`src/rtl/mestre_memoria.sv`:
```
// Memory-access initiator: PREPARA/ACESSO/LIBERA strobe sequencing with range check. Optional counters via MESTRE_MEMORIA_CONTADORES_EN.
// Latency CICLOS_ACESSO+2 cycles to resp_valido (1 for out-of-range); single outstanding request, req_pronto low while busy.
module mestre_memoria #(
    parameter int TAM_MEMORIA   = 1024,
    parameter int CICLOS_ACESSO = 2
) (
    input  logic        clk,
    input  logic        rst_n,
    input  logic        req_valido,
    input  logic        req_escrita,
    input  logic [31:0] req_endereco,
    input  logic [31:0] req_dado,
    output logic        req_pronto,
    output logic        resp_valido,
    output logic        resp_erro,
    output logic [31:0] resp_dado,
    output logic [31:0] endereco,
    output logic [31:0] dado_escrita,
    output logic        uc_escrita_mem,
    output logic        uc_leitura_mem,
    input  logic [31:0] instrucao,
    output logic [15:0] cont_leituras,
    output logic [15:0] cont_escritas
);

    typedef enum logic [2:0] {OCIOSO, PREPARA, ACESSO, LIBERA, ERRO} estado_t;

    localparam logic [3:0]  CARGA  = 4'(CICLOS_ACESSO - 1);
    localparam logic [31:0] LIMITE = 32'(TAM_MEMORIA);

    estado_t    estado;
    logic       escrita_lat;
    logic [3:0] cont_acesso;

    always_ff @(posedge clk) begin
        if (!rst_n) begin
            estado         <= OCIOSO;
            escrita_lat    <= 1'b0;
            cont_acesso    <= 4'd0;
            req_pronto     <= 1'b1;
            resp_valido    <= 1'b0;
            resp_erro      <= 1'b0;
            resp_dado      <= 32'd0;
            endereco       <= 32'd0;
            dado_escrita   <= 32'd0;
            uc_escrita_mem <= 1'b0;
            uc_leitura_mem <= 1'b0;
        end else begin
            resp_valido <= 1'b0;
            resp_erro   <= 1'b0;
            case (estado)
                OCIOSO: begin
                    if (req_valido) begin
                        endereco     <= req_endereco;
                        dado_escrita <= req_dado;
                        escrita_lat  <= req_escrita;
                        req_pronto   <= 1'b0;
                        // Out-of-range requests report in the very next cycle and never reach memory.
                        if (req_endereco >= LIMITE) begin
                            estado      <= ERRO;
                            resp_valido <= 1'b1;
                            resp_erro   <= 1'b1;
                        end else begin
                            estado <= PREPARA;
                        end
                    end
                end
                PREPARA: begin
                    uc_escrita_mem <= escrita_lat;
                    uc_leitura_mem <= ~escrita_lat;
                    cont_acesso    <= CARGA;
                    estado         <= ACESSO;
                end
                ACESSO: begin
                    if (cont_acesso == 4'd0) begin
                        uc_escrita_mem <= 1'b0;
                        uc_leitura_mem <= 1'b0;
                        resp_valido    <= 1'b1;
                        if (!escrita_lat)
                            resp_dado <= instrucao;
                        estado <= LIBERA;
                    end else begin
                        cont_acesso <= cont_acesso - 4'd1;
                    end
                end
                LIBERA, ERRO: begin
                    req_pronto <= 1'b1;
                    estado     <= OCIOSO;
                end
                default: begin
                    uc_escrita_mem <= 1'b0;
                    uc_leitura_mem <= 1'b0;
                    req_pronto     <= 1'b1;
                    estado         <= OCIOSO;
                end
            endcase
        end
    end

`ifdef MESTRE_MEMORIA_CONTADORES_EN
    logic [15:0] leituras_q;
    logic [15:0] escritas_q;

    always_ff @(posedge clk) begin
        if (!rst_n) begin
            leituras_q <= 16'd0;
            escritas_q <= 16'd0;
        end else if (estado == LIBERA) begin
            if (escrita_lat && escritas_q != 16'hFFFF)
                escritas_q <= escritas_q + 16'd1;
            if (!escrita_lat && leituras_q != 16'hFFFF)
                leituras_q <= leituras_q + 16'd1;
        end
    end

    assign cont_leituras = leituras_q;
    assign cont_escritas = escritas_q;
`else
    assign cont_leituras = 16'd0;
    assign cont_escritas = 16'd0;
`endif

endmodule
```
`config.mk`:
```
export PLATFORM = ihp-sg13g2
export DESIGN_NAME = mestre_memoria
export DESIGN_NICKNAME = d
export VERILOG_FILES = /design/src/rtl/mestre_memoria.sv
export SDC_FILE = /design/constraint.sdc
export NUM_CORES = 1
export LEC_CHECK = 0
export BUFFER_PORTS_ARGS = -buffer_cell sg13g2_buf_2
export CAP_MARGIN = 20
export CORE_MARGIN = 20
export CORE_UTILIZATION = 53
export CTS_CLUSTER_SIZE = 8
export DETAILED_ROUTE_END_ITERATION = 6
export PLACE_DENSITY = 0.95
export SLEW_MARGIN = 20
export SYNTH_ARGS = -nofsm -noshare
export SYNTH_HDL_FRONTEND = slang
export SYNTH_SLANG_ARGS = --single-unit
```
`constraint.sdc`:
```
create_clock -name clk -period 2.89 [get_ports clk]
set_clock_uncertainty 0.1 [all_clocks]
set_input_delay 0.578 -clock clk [delete_from_list [all_inputs] [get_ports clk]]
set_output_delay 0.578 -clock clk [all_outputs]
set_load 0.005 [all_outputs]
```
Word-level counts from Yosys, hierarchy flattened
Index checks and enable logic that the tools add are counted.
{"block": "totals", "register_bits": 109, "word_cells": 50}
{"block": "classes", "n_bitwise": 3, "reduce_logical": 12, "n_lt_le_gt_ge": 1, "n_mux": 15, "n_eq_ne": 7, "addsub": 1}
{"cell": ">= comparator 32 x 11 -> 1 bit (second input constant)", "n": 1}
{"cell": "AND reduction 2 bit", "n": 6}
{"cell": "two-way mux 3 bit", "n": 3}
{"cell": "one-hot mux 3 bit (3 select lines)", "n": 1}
{"cell": "one-hot mux 4 bit (2 select lines)", "n": 1}
{"cell": "equality test 3 x 2 -> 1 bit (second input constant)", "n": 2}
{"cell": "!= test 2 bit (second input constant)", "n": 3}
{"cell": "one-hot mux 1 bit (3 select lines)", "n": 2}
{"cell": "two-way mux 1 bit", "n": 5}
{"cell": "logical NOT 4 bit", "n": 1}
{"cell": "two-way mux 4 bit", "n": 1}
{"cell": "one-hot mux 1 bit (2 select lines)", "n": 2}
{"cell": "subtractor 4 x 1 -> 4 bit (second input constant)", "n": 1}
{"cell": "equality test 3 x 1 -> 1 bit (second input constant)", "n": 1}
{"cell": "equality test 3 bit (second input constant)", "n": 1}
{"cell": "logical NOT 3 bit", "n": 1}
{"cell": "inverter 1 bit", "n": 3}
{"cell": "AND reduction 3 bit", "n": 1}
{"cell": "OR reduction 3 bit", "n": 1}
{"cell": "nonzero test 2 bit", "n": 1}
{"cell": "OR reduction 2 bit", "n": 1}

Longest topological paths before layout
Gate-level depths: netlist (run 1).
{"block": "logic_depth", "ltp_word": 4, "ltp_mapped": 8, "depth_no_buf": 4}

Worst setup path after synthesis (run 1)
No wires, ideal clock.
{"block": "synth_path", "kind": "input -> register", "start": "input port req_endereco[31]", "end": "register estado[0]", "stages": 4, "path_slack_ps": 1485, "setup_ps": 138, "arrival_ps": 1167, "cell_sequence": "nor4_1 -> nand4_1 -> or4_1 -> a221oi_1"}
{"block": "synth_via", "elab_chain_cells": 4}
{"item": "start, declared", "line": "11", "text": "input logic [31:0] req_endereco,"}
{"item": ">= comparator 32 x 11 -> 1 bit", "line": "59", "text": "if (req_endereco >= LIMITE) begin"}
{"item": "two-way mux 3 bit", "line": "59"}
{"item": "two-way mux 3 bit", "line": "53", "text": "if (req_valido) begin"}
{"item": "one-hot mux 3 bit (3 select lines)", "line": "51", "text": "case (estado)"}
{"item": "end signal, assigned", "line": "60", "text": "estado <= ERRO;"}
{"item": "end signal, assigned", "line": "64", "text": "estado <= PREPARA;"}
{"item": "end signal, assigned", "line": "72", "text": "estado <= ACESSO;"}
{"item": "end, declared", "line": "31", "text": "estado_t estado;"}
Every way passes these cells. The select of a mux whose other input is x is not followed.
A chain may end at the register's enable or synchronous reset.

Worst setup path in the final report (run 1)
{"block": "layout_path", "start": "register cont_acesso[0]", "end": "register resp_dado[22]"}
{"block": "layout_via", "elab_chain_cells": 2}
{"item": "start, declared", "line": "33", "text": "logic [3:0] cont_acesso;"}
{"item": "start signal, assigned", "line": "83", "text": "cont_acesso <= cont_acesso - 4'd1;"}
{"item": "logical NOT 4 bit", "line": "75", "text": "if (cont_acesso == 4'd0) begin"}
{"item": "AND reduction 3 bit (no line)"}
{"item": "end signal, assigned", "line": "80", "text": "resp_dado <= instrucao;"}
{"item": "end, declared", "line": "16", "text": "output logic [31:0] resp_dado,"}
Every way passes these cells.

==> flow_metrics.py, run 1 <==
metrics = {
    "clock_network": {
        "htreeDepth": 4,
        "cts.repair.resized": 0,
        "clockBufferDepth": 2,
        "clk_pin_slew_ns": 0.04,
        "clock_latency_ns": 0.33,
        "cts_buffers": 17,
        "clock_sinks": 109,
        "cts_setup_buffers": 0,
        "cts-root-buf": "buf_4",
        "cts_tree": "done",
        "postCtsHoldBufs": 0,
    },
    "die": {
        "ioPinCount": 233,
        "initial_core_util": 0.559,
        "die_x_um": 171,
        "core_um2": 16300,
        "rows": 33,
        "dieArea_um2": 29300,
        "taps": 0,
        "die_h_um": 171,
    },
    "synth": {
        "synth_cell_type_count": 27,
        "synth.most_common_cell": "dfrbpq_1",
        "avgSynthCellArea_um2": 21.4,
        "yosysTopAreaCellShare": 0.586,
        "yosysSeqAreaShare": 0.586,
        "syn_inst": 426,
        "synth-seq-cells": 109,
        "synth.area.top_cells": "dfrbpq_1, mux2_1, and2_1, buf_1, buf_8",
        "ys.warnings.count": 1,
        "synth_area_um2": 9110,
        "yosysTopAreaCell": "dfrbpq_1",
        "synthFlopType": "dfrbpq_1",
        "synth_common_cells": "dfrbpq_1, and2_1, mux2_1",
    },
    "critical_path": {
        "slowest_stage": "nand4_1",
        "critPathKind": "register to register",
        "start_kind": "register",
        "cp-end-kind": "register",
        "crit_required_ns": 3.00,
        "crit_chain": "nor4_2 -> nand4_1 -> buf_1 -> mux2_1 -> and2_1",
        "crit_path_max_incr_delay_ns": 0.57,
        "crit_fanout": 8,
        "crit_arrival_ns": 1.94,
    },
    "finish": {
        "area_growth_pct": 32.0,
        "antenna_cells": 0,
        "multi_input_area_um2": 3190,
        "drive_gt1_frac": 0.288,
        "final_cells": 758,
        "fillers": 734,
        "register_area_um2": 5340,
        "fin_nets": 857,
    },
    "placement": {
        "dp_hpwl_um": 17200,
        "portBuffers": 200,
        "pre_cts_ws_ns": 0.900,
        "placed_cells": 738,
        "place.gp.congestion": 0.578,
    },
    "sta": {
        "tns_ns": 0,
        "fin_crit_ns": 1.83,
        "drv_fanout": 1,
        "whs_ns": 0.213,
        "max_slew.worst_pin.slew_ns": 0.601,
        "max_freq_ghz": 0.548,
        "relSlewSlack": 0.760,
        "hold_viol": 0,
        "drv_slew": 0,
        "setup_viol": 0,
        "rsz0062_at_grt": "false",
        "post-route-period-util": 0.632,
        "setup_ws_ns": 1.06,
    },
    "flow_run": {
        "cap_viol_max_count": 0,
    },
    "route": {
        "drt_iter0_markers": 115,
        "ant_nets": 0,
        "viasPerCell": 4.75,
        "wl_per_cell_um": 26.3,
        "drt_first_pass_iters": 4,
        "wl_um": 20000,
        "num_vias": 3597,
        "post-route-drc-count": 0,
    },
    "global_routing": {
        "overflow": 0,
        "grt_pass1_wl_um": 29100,
        "grt_pass1_vias": 3935,
        "grtUsageTotal": 0.0902,
        "antenna_found_initial": 0,
        "grt_max_degree": 17,
    },
    "power_and_ir_drop": {
        "leakage_nw": 341,
        "p_total_mw": 3.13,
        "ir_drop_v": 0.00370,
        "p_per_area_nw_per_um2": 260,
    },
    "outcome": {
        "violations": "max-fanout violations",
        "status": "complete, but fails checks",
    },
    "worst_hold_path": {
        "min_path_type": "register to register",
    },
}
## through the flow
stage	instance area (um^2)	utilization
floorplan	10100	-
global placement	11600	0.714
detailed placement	11600	0.714
CTS	12000	0.739
global route	12000	0.739
finish	12000	0.739
## cell type report
| cell class | instances | share of cell area |
|---|---|---|
| repair buffers | 230 | 0.169 |
| tie cells | 141 | 0.0851 |
| inverters | 7 | 0.00317 |
| clock inverters | 3 | 0.00136 |
| clock buffers | 17 | 0.0326 |
| multi-input cells | 251 | 0.265 |
| flip-flops and latches | 109 | 0.444 |
## report_power, final
group	total (mW)	switching [mW]	internal (mW)
clock network	0.754	0.334	0.420
logic	0.250	0.109	0.140
registers	2.13	0.0207	2.11
## per-layer routing
metal | track usage | wire length, um | part of all wire
Metal5 | 0 | 0 | 0
Metal4 | 0.00157 | 234 | 0.012
Metal3 | 0.130 | 8090 | 0.41
Metal2 | 0.243 | 11600 | 0.58
## registers in the layout, summed over array words and instances (netlist names)
register / cells
endereco: 32
resp_valido: 1
uc_escrita_mem: 1
cont_acesso: 4
estado: 3
dado_escrita: 32
escrita_lat: 1
resp_dado: 32
resp_erro: 1
uc_leitura_mem: 1
req_pronto: 1
## logic make-up after synthesis
kind of cell,share of synthesized area
simple gates,0.137
flops,0.586
mux,0.193
buf+inv,0.0623
compound gates,0.0197
other cells,0.00159
## final timing paths
path                                      from        endpoint  slack [ns]  cells past startpoint
worst min register to register  cont_acesso[3]  cont_acesso[3]        0.21                      2
worst max-delay path            cont_acesso[0]   resp_dado[22]        1.06                      5
worst min-delay path            cont_acesso[3]  cont_acesso[3]        0.21                      2
worst max register to register  cont_acesso[0]   resp_dado[22]        1.06                      5
## placed cells by master (no fill, tap or decap), drive strengths merged
cell / instances
a21o: 2
a21oi: 5
a221oi: 1
a22oi: 2
and2: 97
and3: 1
buf: 247
dfrbpq: 109
inv: 10
mux2: 97
nand2: 4
nand2b: 2
nand3: 4
nand4: 3
nor2: 8
nor2b: 2
nor3: 3
nor4: 6
o21ai: 8
or2: 5
or4: 1
tiehi: 109
tielo: 32
## critical path, delay by kind of cell, from the launching register on
family                 cells  cell delay [ns]
and+or+nand+nor            3             0.91
buffers and inverters      1             0.29
DFF                        1             0.22
muxes                      1             0.20
Power figures use the tool's default switching activity.
==> run 2, diff against run 1 <==
- CORE_UTILIZATION: 53 -> 49
- PLACE_DENSITY: 0.95 -> 0.93
- clock period: 2.89 -> 1.91 ns (I/O delays scaled with it)
==> run 2 against run 1 <==
Design area up 0.39%. Critical endpoint is now resp_dado[20]. Sequential cell count unchanged. Clock power up 56%. Die area up 6.2%. Sequential power up 51%. Maximum frequency up 18%. First-iteration DRC count up 37%. The flow still finishes with violations (max-fanout violations). Combinational power up 52%. Clock-buffer cell count unchanged. Wire length up 0.92%. Global-route usage down 0.45 points.
==> flow_metrics.py, run 2 (synthesis results as in run 1) <==
metrics = {
    "outcome": {
        "status": "complete, but fails checks",
        "violations": "max-fanout violations",
    },
    "critical_path": {
        "critPathLaunch": "cont_acesso[0]",
        "path_common_cell": "buf_1",
        "slowest_stage": "nor4_2",
        "crit_fanout": 8,
        "crit_path_max_incr_delay_ns": 0.26,
        "crit_required_ns": 2.02,
        "r2r-start": "cont_acesso[0]",
        "path_delay_family": "simple AND/OR/NAND/NOR gates",
        "crit_arrival_ns": 1.67,
        "cp-end-kind": "register",
        "critPathKind": "register to register",
        "crit_chain": "nor4_2 -> nand4_1 -> buf_1 -> buf_1 -> mux2_1 -> and2_1",
        "path_buf_inv": 2,
        "start_kind": "register",
    },
    "die": {
        "ioPinCount": 233,
        "die_h_um": 176,
        "core_um2": 18000,
        "dieArea_um2": 31100,
        "die_x_um": 176,
        "rows": 35,
        "initial_core_util": 0.507,
        "taps": 0,
    },
    "route": {
        "wl_per_cell_um": 26.4,
        "dr_wl_metal3_um": 8380,
        "viasPerCell": 4.78,
        "wl_metal2_um": 11400,
        "num_vias": 3654,
        "post-route-drc-count": 0,
        "drt_iter0_markers": 157,
        "drt_first_pass_iters": 6,
        "wl_um": 20100,
        "ant_nets": 0,
        "metal4_length_um": 257,
    },
    "sta": {
        "post-route-period-util": 0.813,
        "drv_slew": 0,
        "tns_ns": 0,
        "setup_viol": 0,
        "hold_viol": 0,
        "max_slew.worst_pin.slew_ns": 0.287,
        "setup_ws_ns": 0.357,
        "drv_fanout": 1,
        "whs_ns": 0.164,
        "relSlewSlack": 0.886,
        "max_freq_ghz": 0.644,
        "fin_crit_ns": 1.55,
        "rsz0062_at_grt": "false",
    },
    "clock_network": {
        "clk_pin_slew_ns": 0.04,
        "cts.repair.resized": 0,
        "postCtsHoldBufs": 0,
        "clock_latency_ns": 0.33,
        "cts_tree": "done",
        "clockBufferDepth": 2,
        "cts_buffers": 17,
        "clock_sinks": 109,
        "htreeDepth": 4,
        "cts_setup_buffers": 0,
        "cts-root-buf": "buf_4",
    },
    "placement": {
        "placed_cells": 744,
        "dpl-instance-area_um2": 11700,
        "place.gp.congestion": 0.605,
        "dp_hpwl_um": 17100,
        "pre_cts_ws_ns": 0.384,
        "portBuffers": 200,
    },
    "finish": {
        "final_cells": 764,
        "final_core_util": 0.672,
        "multi_input_area_um2": 3190,
        "fin_nets": 863,
        "register_area_um2": 5340,
        "fillers": 889,
        "antenna_cells": 0,
        "reg_top3": "dado_escrita: 32 flops, endereco: 32 flops, resp_dado: 32 flops",
        "final_common_cell": "buf_2",
        "drive_gt1_frac": 0.288,
        "final_cell_area_um2": 12100,
        "layout_common_cells": "buf_2, dfrbpq_1, tiehi",
        "area_growth_pct": 32.6,
    },
    "global_routing": {
        "grt_pass1_vias": 3963,
        "grt_max_degree": 17,
        "grtUsageTotal": 0.0857,
        "grt_pass1_wl_um": 29600,
        "overflow": 0,
        "antenna_found_initial": 0,
    },
    "power_and_ir_drop": {
        "ir_drop_v": 0.00385,
        "p_total_mw": 4.78,
        "p_per_area_nw_per_um2": 396,
        "leakage_nw": 440,
    },
    "worst_hold_path": {
        "min_path_type": "input port to register",
        "hp-start": "rst_n",
    },
    "flow_run": {
        "cap_viol_max_count": 0,
    },
}
-- run 2: cell count changes in the layout (fill, tap and decap cells not counted), sizes merged --
cell | before | now
buf | 247 | 253
-- run 2: cell type report --
class,count,share of cell area
tie cells,141,0.0847
repair buffers,236,0.172
flip-flops and latches,109,0.442
inverters,7,0.00316
clock inverters,3,0.00135
clock buffers,17,0.0325
multi-input cells,251,0.264
-- run 2: metal layers --
layer / GRT usage / share of wire / up-vias
Metal4: 0 / 0.013 / 4
Metal2: 0.223 / 0.57 / 1586
Metal5: 0 / 0.0033 / -
Metal3: 0.131 / 0.42 / 53
Metal1: - / - / 2011
-- run 2: final timing paths --
path	slack, ns	cells after the start	endpoint
setup / recovery	0.36	6	resp_dado[20]
hold / removal	0.16	2	escrita_lat
setup reg to reg	0.36	6	resp_dado[20]
hold reg to reg	0.21	2	cont_acesso[3]
-- run 2: power breakdown --
group	internal, mW	switching [mW]	total [mW]
registers	3.19	0.0317	3.22
logic	0.214	0.164	0.379
clock network	0.637	0.546	1.18
-- run 2: worst register-to-register path: cells and delay by family (launching register included) --
family                 cells  stage delay, ns
flip-flops                 1            0.22
AND/OR/NAND/NOR            3            0.51
buffers and inverters      2            0.42
multiplexers               1            0.19
==> run 3, diff against run 2 <==
- CORE_UTILIZATION: 49 -> 44
- PLACE_DENSITY: 0.93 -> 0.88
- clock period: 1.91 -> 1.4 ns (I/O delays scaled with it)
==> run 3 against run 2 <==
The flow still finishes with violations (max-fanout violations). Design area increased by 3.5%. Sequential cell count unchanged. Via count decreased by 3.6%. Die area increased by 8.7%. Maximum frequency increased by 18%. Utilization decreased by 4.9 points. Worst hold slack got worse by 0.042 ns. Sequential share of layout area decreased by 1.5 points. Total power increased by 56%. Clock-buffer cell count unchanged. Critical path depth unchanged. Wire length decreased by 5.3%.
==> flow_metrics.py, run 3 (synthesis results as in run 1) <==
metrics = {
    "critical_path": {
        "critPathKind": "register to register",
        "path_delay_family": "simple AND/OR/NAND/NOR gates",
        "crit_chain": "nor2_1 -> nand3_1 -> buf_2 -> buf_1 -> mux2_1 -> and2_1",
        "crit_path_max_incr_delay_ns": 0.21,
        "crit_fanout": 8,
        "r2r-start": "estado[2]",
        "cp-end-kind": "register",
        "slowest_stage": "dfrbpq_1",
        "path_buf_inv": 2,
        "crit_arrival_ns": 1.39,
        "crit_required_ns": 1.48,
        "rr_worst_depth": 6,
        "crit_cells": 6,
        "start_kind": "register",
        "rrSetupSlack_ns": 0.09,
        "timing.rr.end": "endereco[28]",
    },
    "finish": {
        "reg_top3": "dado_escrita: 32 flops, endereco: 32 flops, resp_dado: 32 flops",
        "final_cells": 769,
        "fin_nets": 868,
        "final_common_cell": "buf_2",
        "drive_gt1_frac": 0.299,
        "antenna_cells": 0,
        "final_core_util": 0.623,
        "layout_common_cells": "buf_2, dfrbpq_1, tiehi",
        "area_growth_pct": 37.2,
    },
    "sta": {
        "rsz0062_at_grt": "true",
        "fin_crit_ns": 1.31,
        "hold_viol": 0,
        "relSlewSlack": 0.898,
        "post-route-period-util": 0.939,
        "max_slew.worst_pin.slew_ns": 0.255,
        "max_freq_ghz": 0.761,
        "drv_slew": 0,
        "drv_fanout": 1,
        "whs_ns": 0.122,
        "setup_viol": 0,
    },
    "route": {
        "drt_iter0_markers": 110,
        "num_vias": 3522,
        "ant_nets": 0,
        "wl_um": 19100,
        "viasPerCell": 4.58,
        "wl_per_cell_um": 24.8,
        "post-route-drc-count": 0,
        "drt_first_pass_iters": 4,
    },
    "global_routing": {
        "grt_max_degree": 17,
        "overflow": 0,
        "grt_pass1_wl_um": 28200,
        "antenna_found_initial": 0,
        "grtUsageTotal": 0.0755,
        "grt_pass1_vias": 3925,
    },
    "die": {
        "rows": 37,
        "core_um2": 20100,
        "die_h_um": 184,
        "dieArea_um2": 33800,
        "taps": 0,
        "ioPinCount": 233,
        "die_x_um": 184,
        "initial_core_util": 0.454,
    },
    "outcome": {
        "status": "complete, but fails checks",
        "violations": "max-fanout violations",
    },
    "placement": {
        "dp_hpwl_um": 16200,
        "portBuffers": 200,
        "place.gp.congestion": 0.574,
        "placed_cells": 749,
    },
    "clock_network": {
        "clock_sinks": 109,
        "clk_pin_slew_ns": 0.03,
        "postCtsHoldBufs": 0,
        "cts_tree": "done",
        "cts_setup_buffers": 0,
        "htreeDepth": 4,
        "clock_latency_ns": 0.29,
        "clockBufferDepth": 2,
        "cts_buffers": 17,
        "cts-root-buf": "buf_8",
    },
    "power_and_ir_drop": {
        "leakage_nw": 557,
        "p_int_mw": 6.37,
        "p_total_mw": 7.46,
        "p_seq_frac": 0.590,
        "p_per_area_nw_per_um2": 597,
        "p_switching_mw": 1.09,
        "p_sw_frac": 0.146,
        "ir_drop_v": 0.00540,
        "p_clk_frac": 0.341,
        "combPwrFrac": 0.069,
    },
    "worst_hold_path": {
        "hp-start": "rst_n",
        "holdPathStages": 3,
        "min_path_type": "input port to register",
        "hold_end": "resp_valido",
    },
    "flow_run": {
        "cap_viol_max_count": 0,
    },
}
==> run 3: stage by stage <==
| stage | setup WS (ns) | setup TNS [ns] | area [um^2] |
|---|---|---|---|
| 2_1_floorplan | 0.225 | 0 | 10100 |
| 3_3_place_gp | 0.0803 | 0 | 11700 |
| 3_5_place_dp | 0.0117 | 0 | 11700 |
| 4_1_cts | 0.0640 | 0 | 12500 |
| 5_1_grt | -0.00293 | -0.00293 | 12500 |
| 6_report | 0.0858 | 0 | 12500 |
==> run 3: layer usage <==
| layer | wire length (um) | track usage |
|---|---|---|
| Metal2 | 11200 | 0.199 |
| Metal3 | 7820 | 0.113 |
| Metal4 | 67 | 0 |
| Metal5 | 0 | 0 |
==> run 3: timing repair <==
action	CTS	global route
resized for setup	0	2
endpoints found under the setup margin	0	4
hold endpoints to repair	0	0
==> run 3: worst max-delay path by stage <==
stage                            to  slack (ns)        startpoint
global route           endereco[28]      -0.003         estado[2]
detailed placement        estado[0]        0.01  req_endereco[10]
floorplan             resp_dado[19]        0.23    cont_acesso[0]
finish                 endereco[28]        0.09         estado[2]
CTS                 dado_escrita[9]        0.06         estado[2]
global placement        resp_valido        0.08  req_endereco[10]
==> run 3: final cells by class <==
cell class,instances,area (um^2)
clock buffer,17,749
multi-input combinational,251,3190
inverter,7,38.1
timing repair buffer,241,2140
sequential,109,5340
tie,141,1020
fill,1023,7570
clock inverter,3,16.3
==> run 3: worst reg2reg max path: cells and delay by family (launching register included) <==
family / cells / stage delay [ns]
buffers and inverters: 2 / 0.34
and+or+nand+nor: 3 / 0.39
DFF: 1 / 0.21
muxes: 1 / 0.16
==> run 3: power groups by stage <==
stage	logic (mW)	registers [mW]	clock network, mW
2_1_floorplan	0.293	4.43	0
3_3_place_gp	0.500	4.43	0
3_5_place_dp	0.507	4.44	0
4_1_cts	0.509	4.40	2.61
5_1_grt	0.570	4.41	2.71
6_report	0.516	4.40	2.54
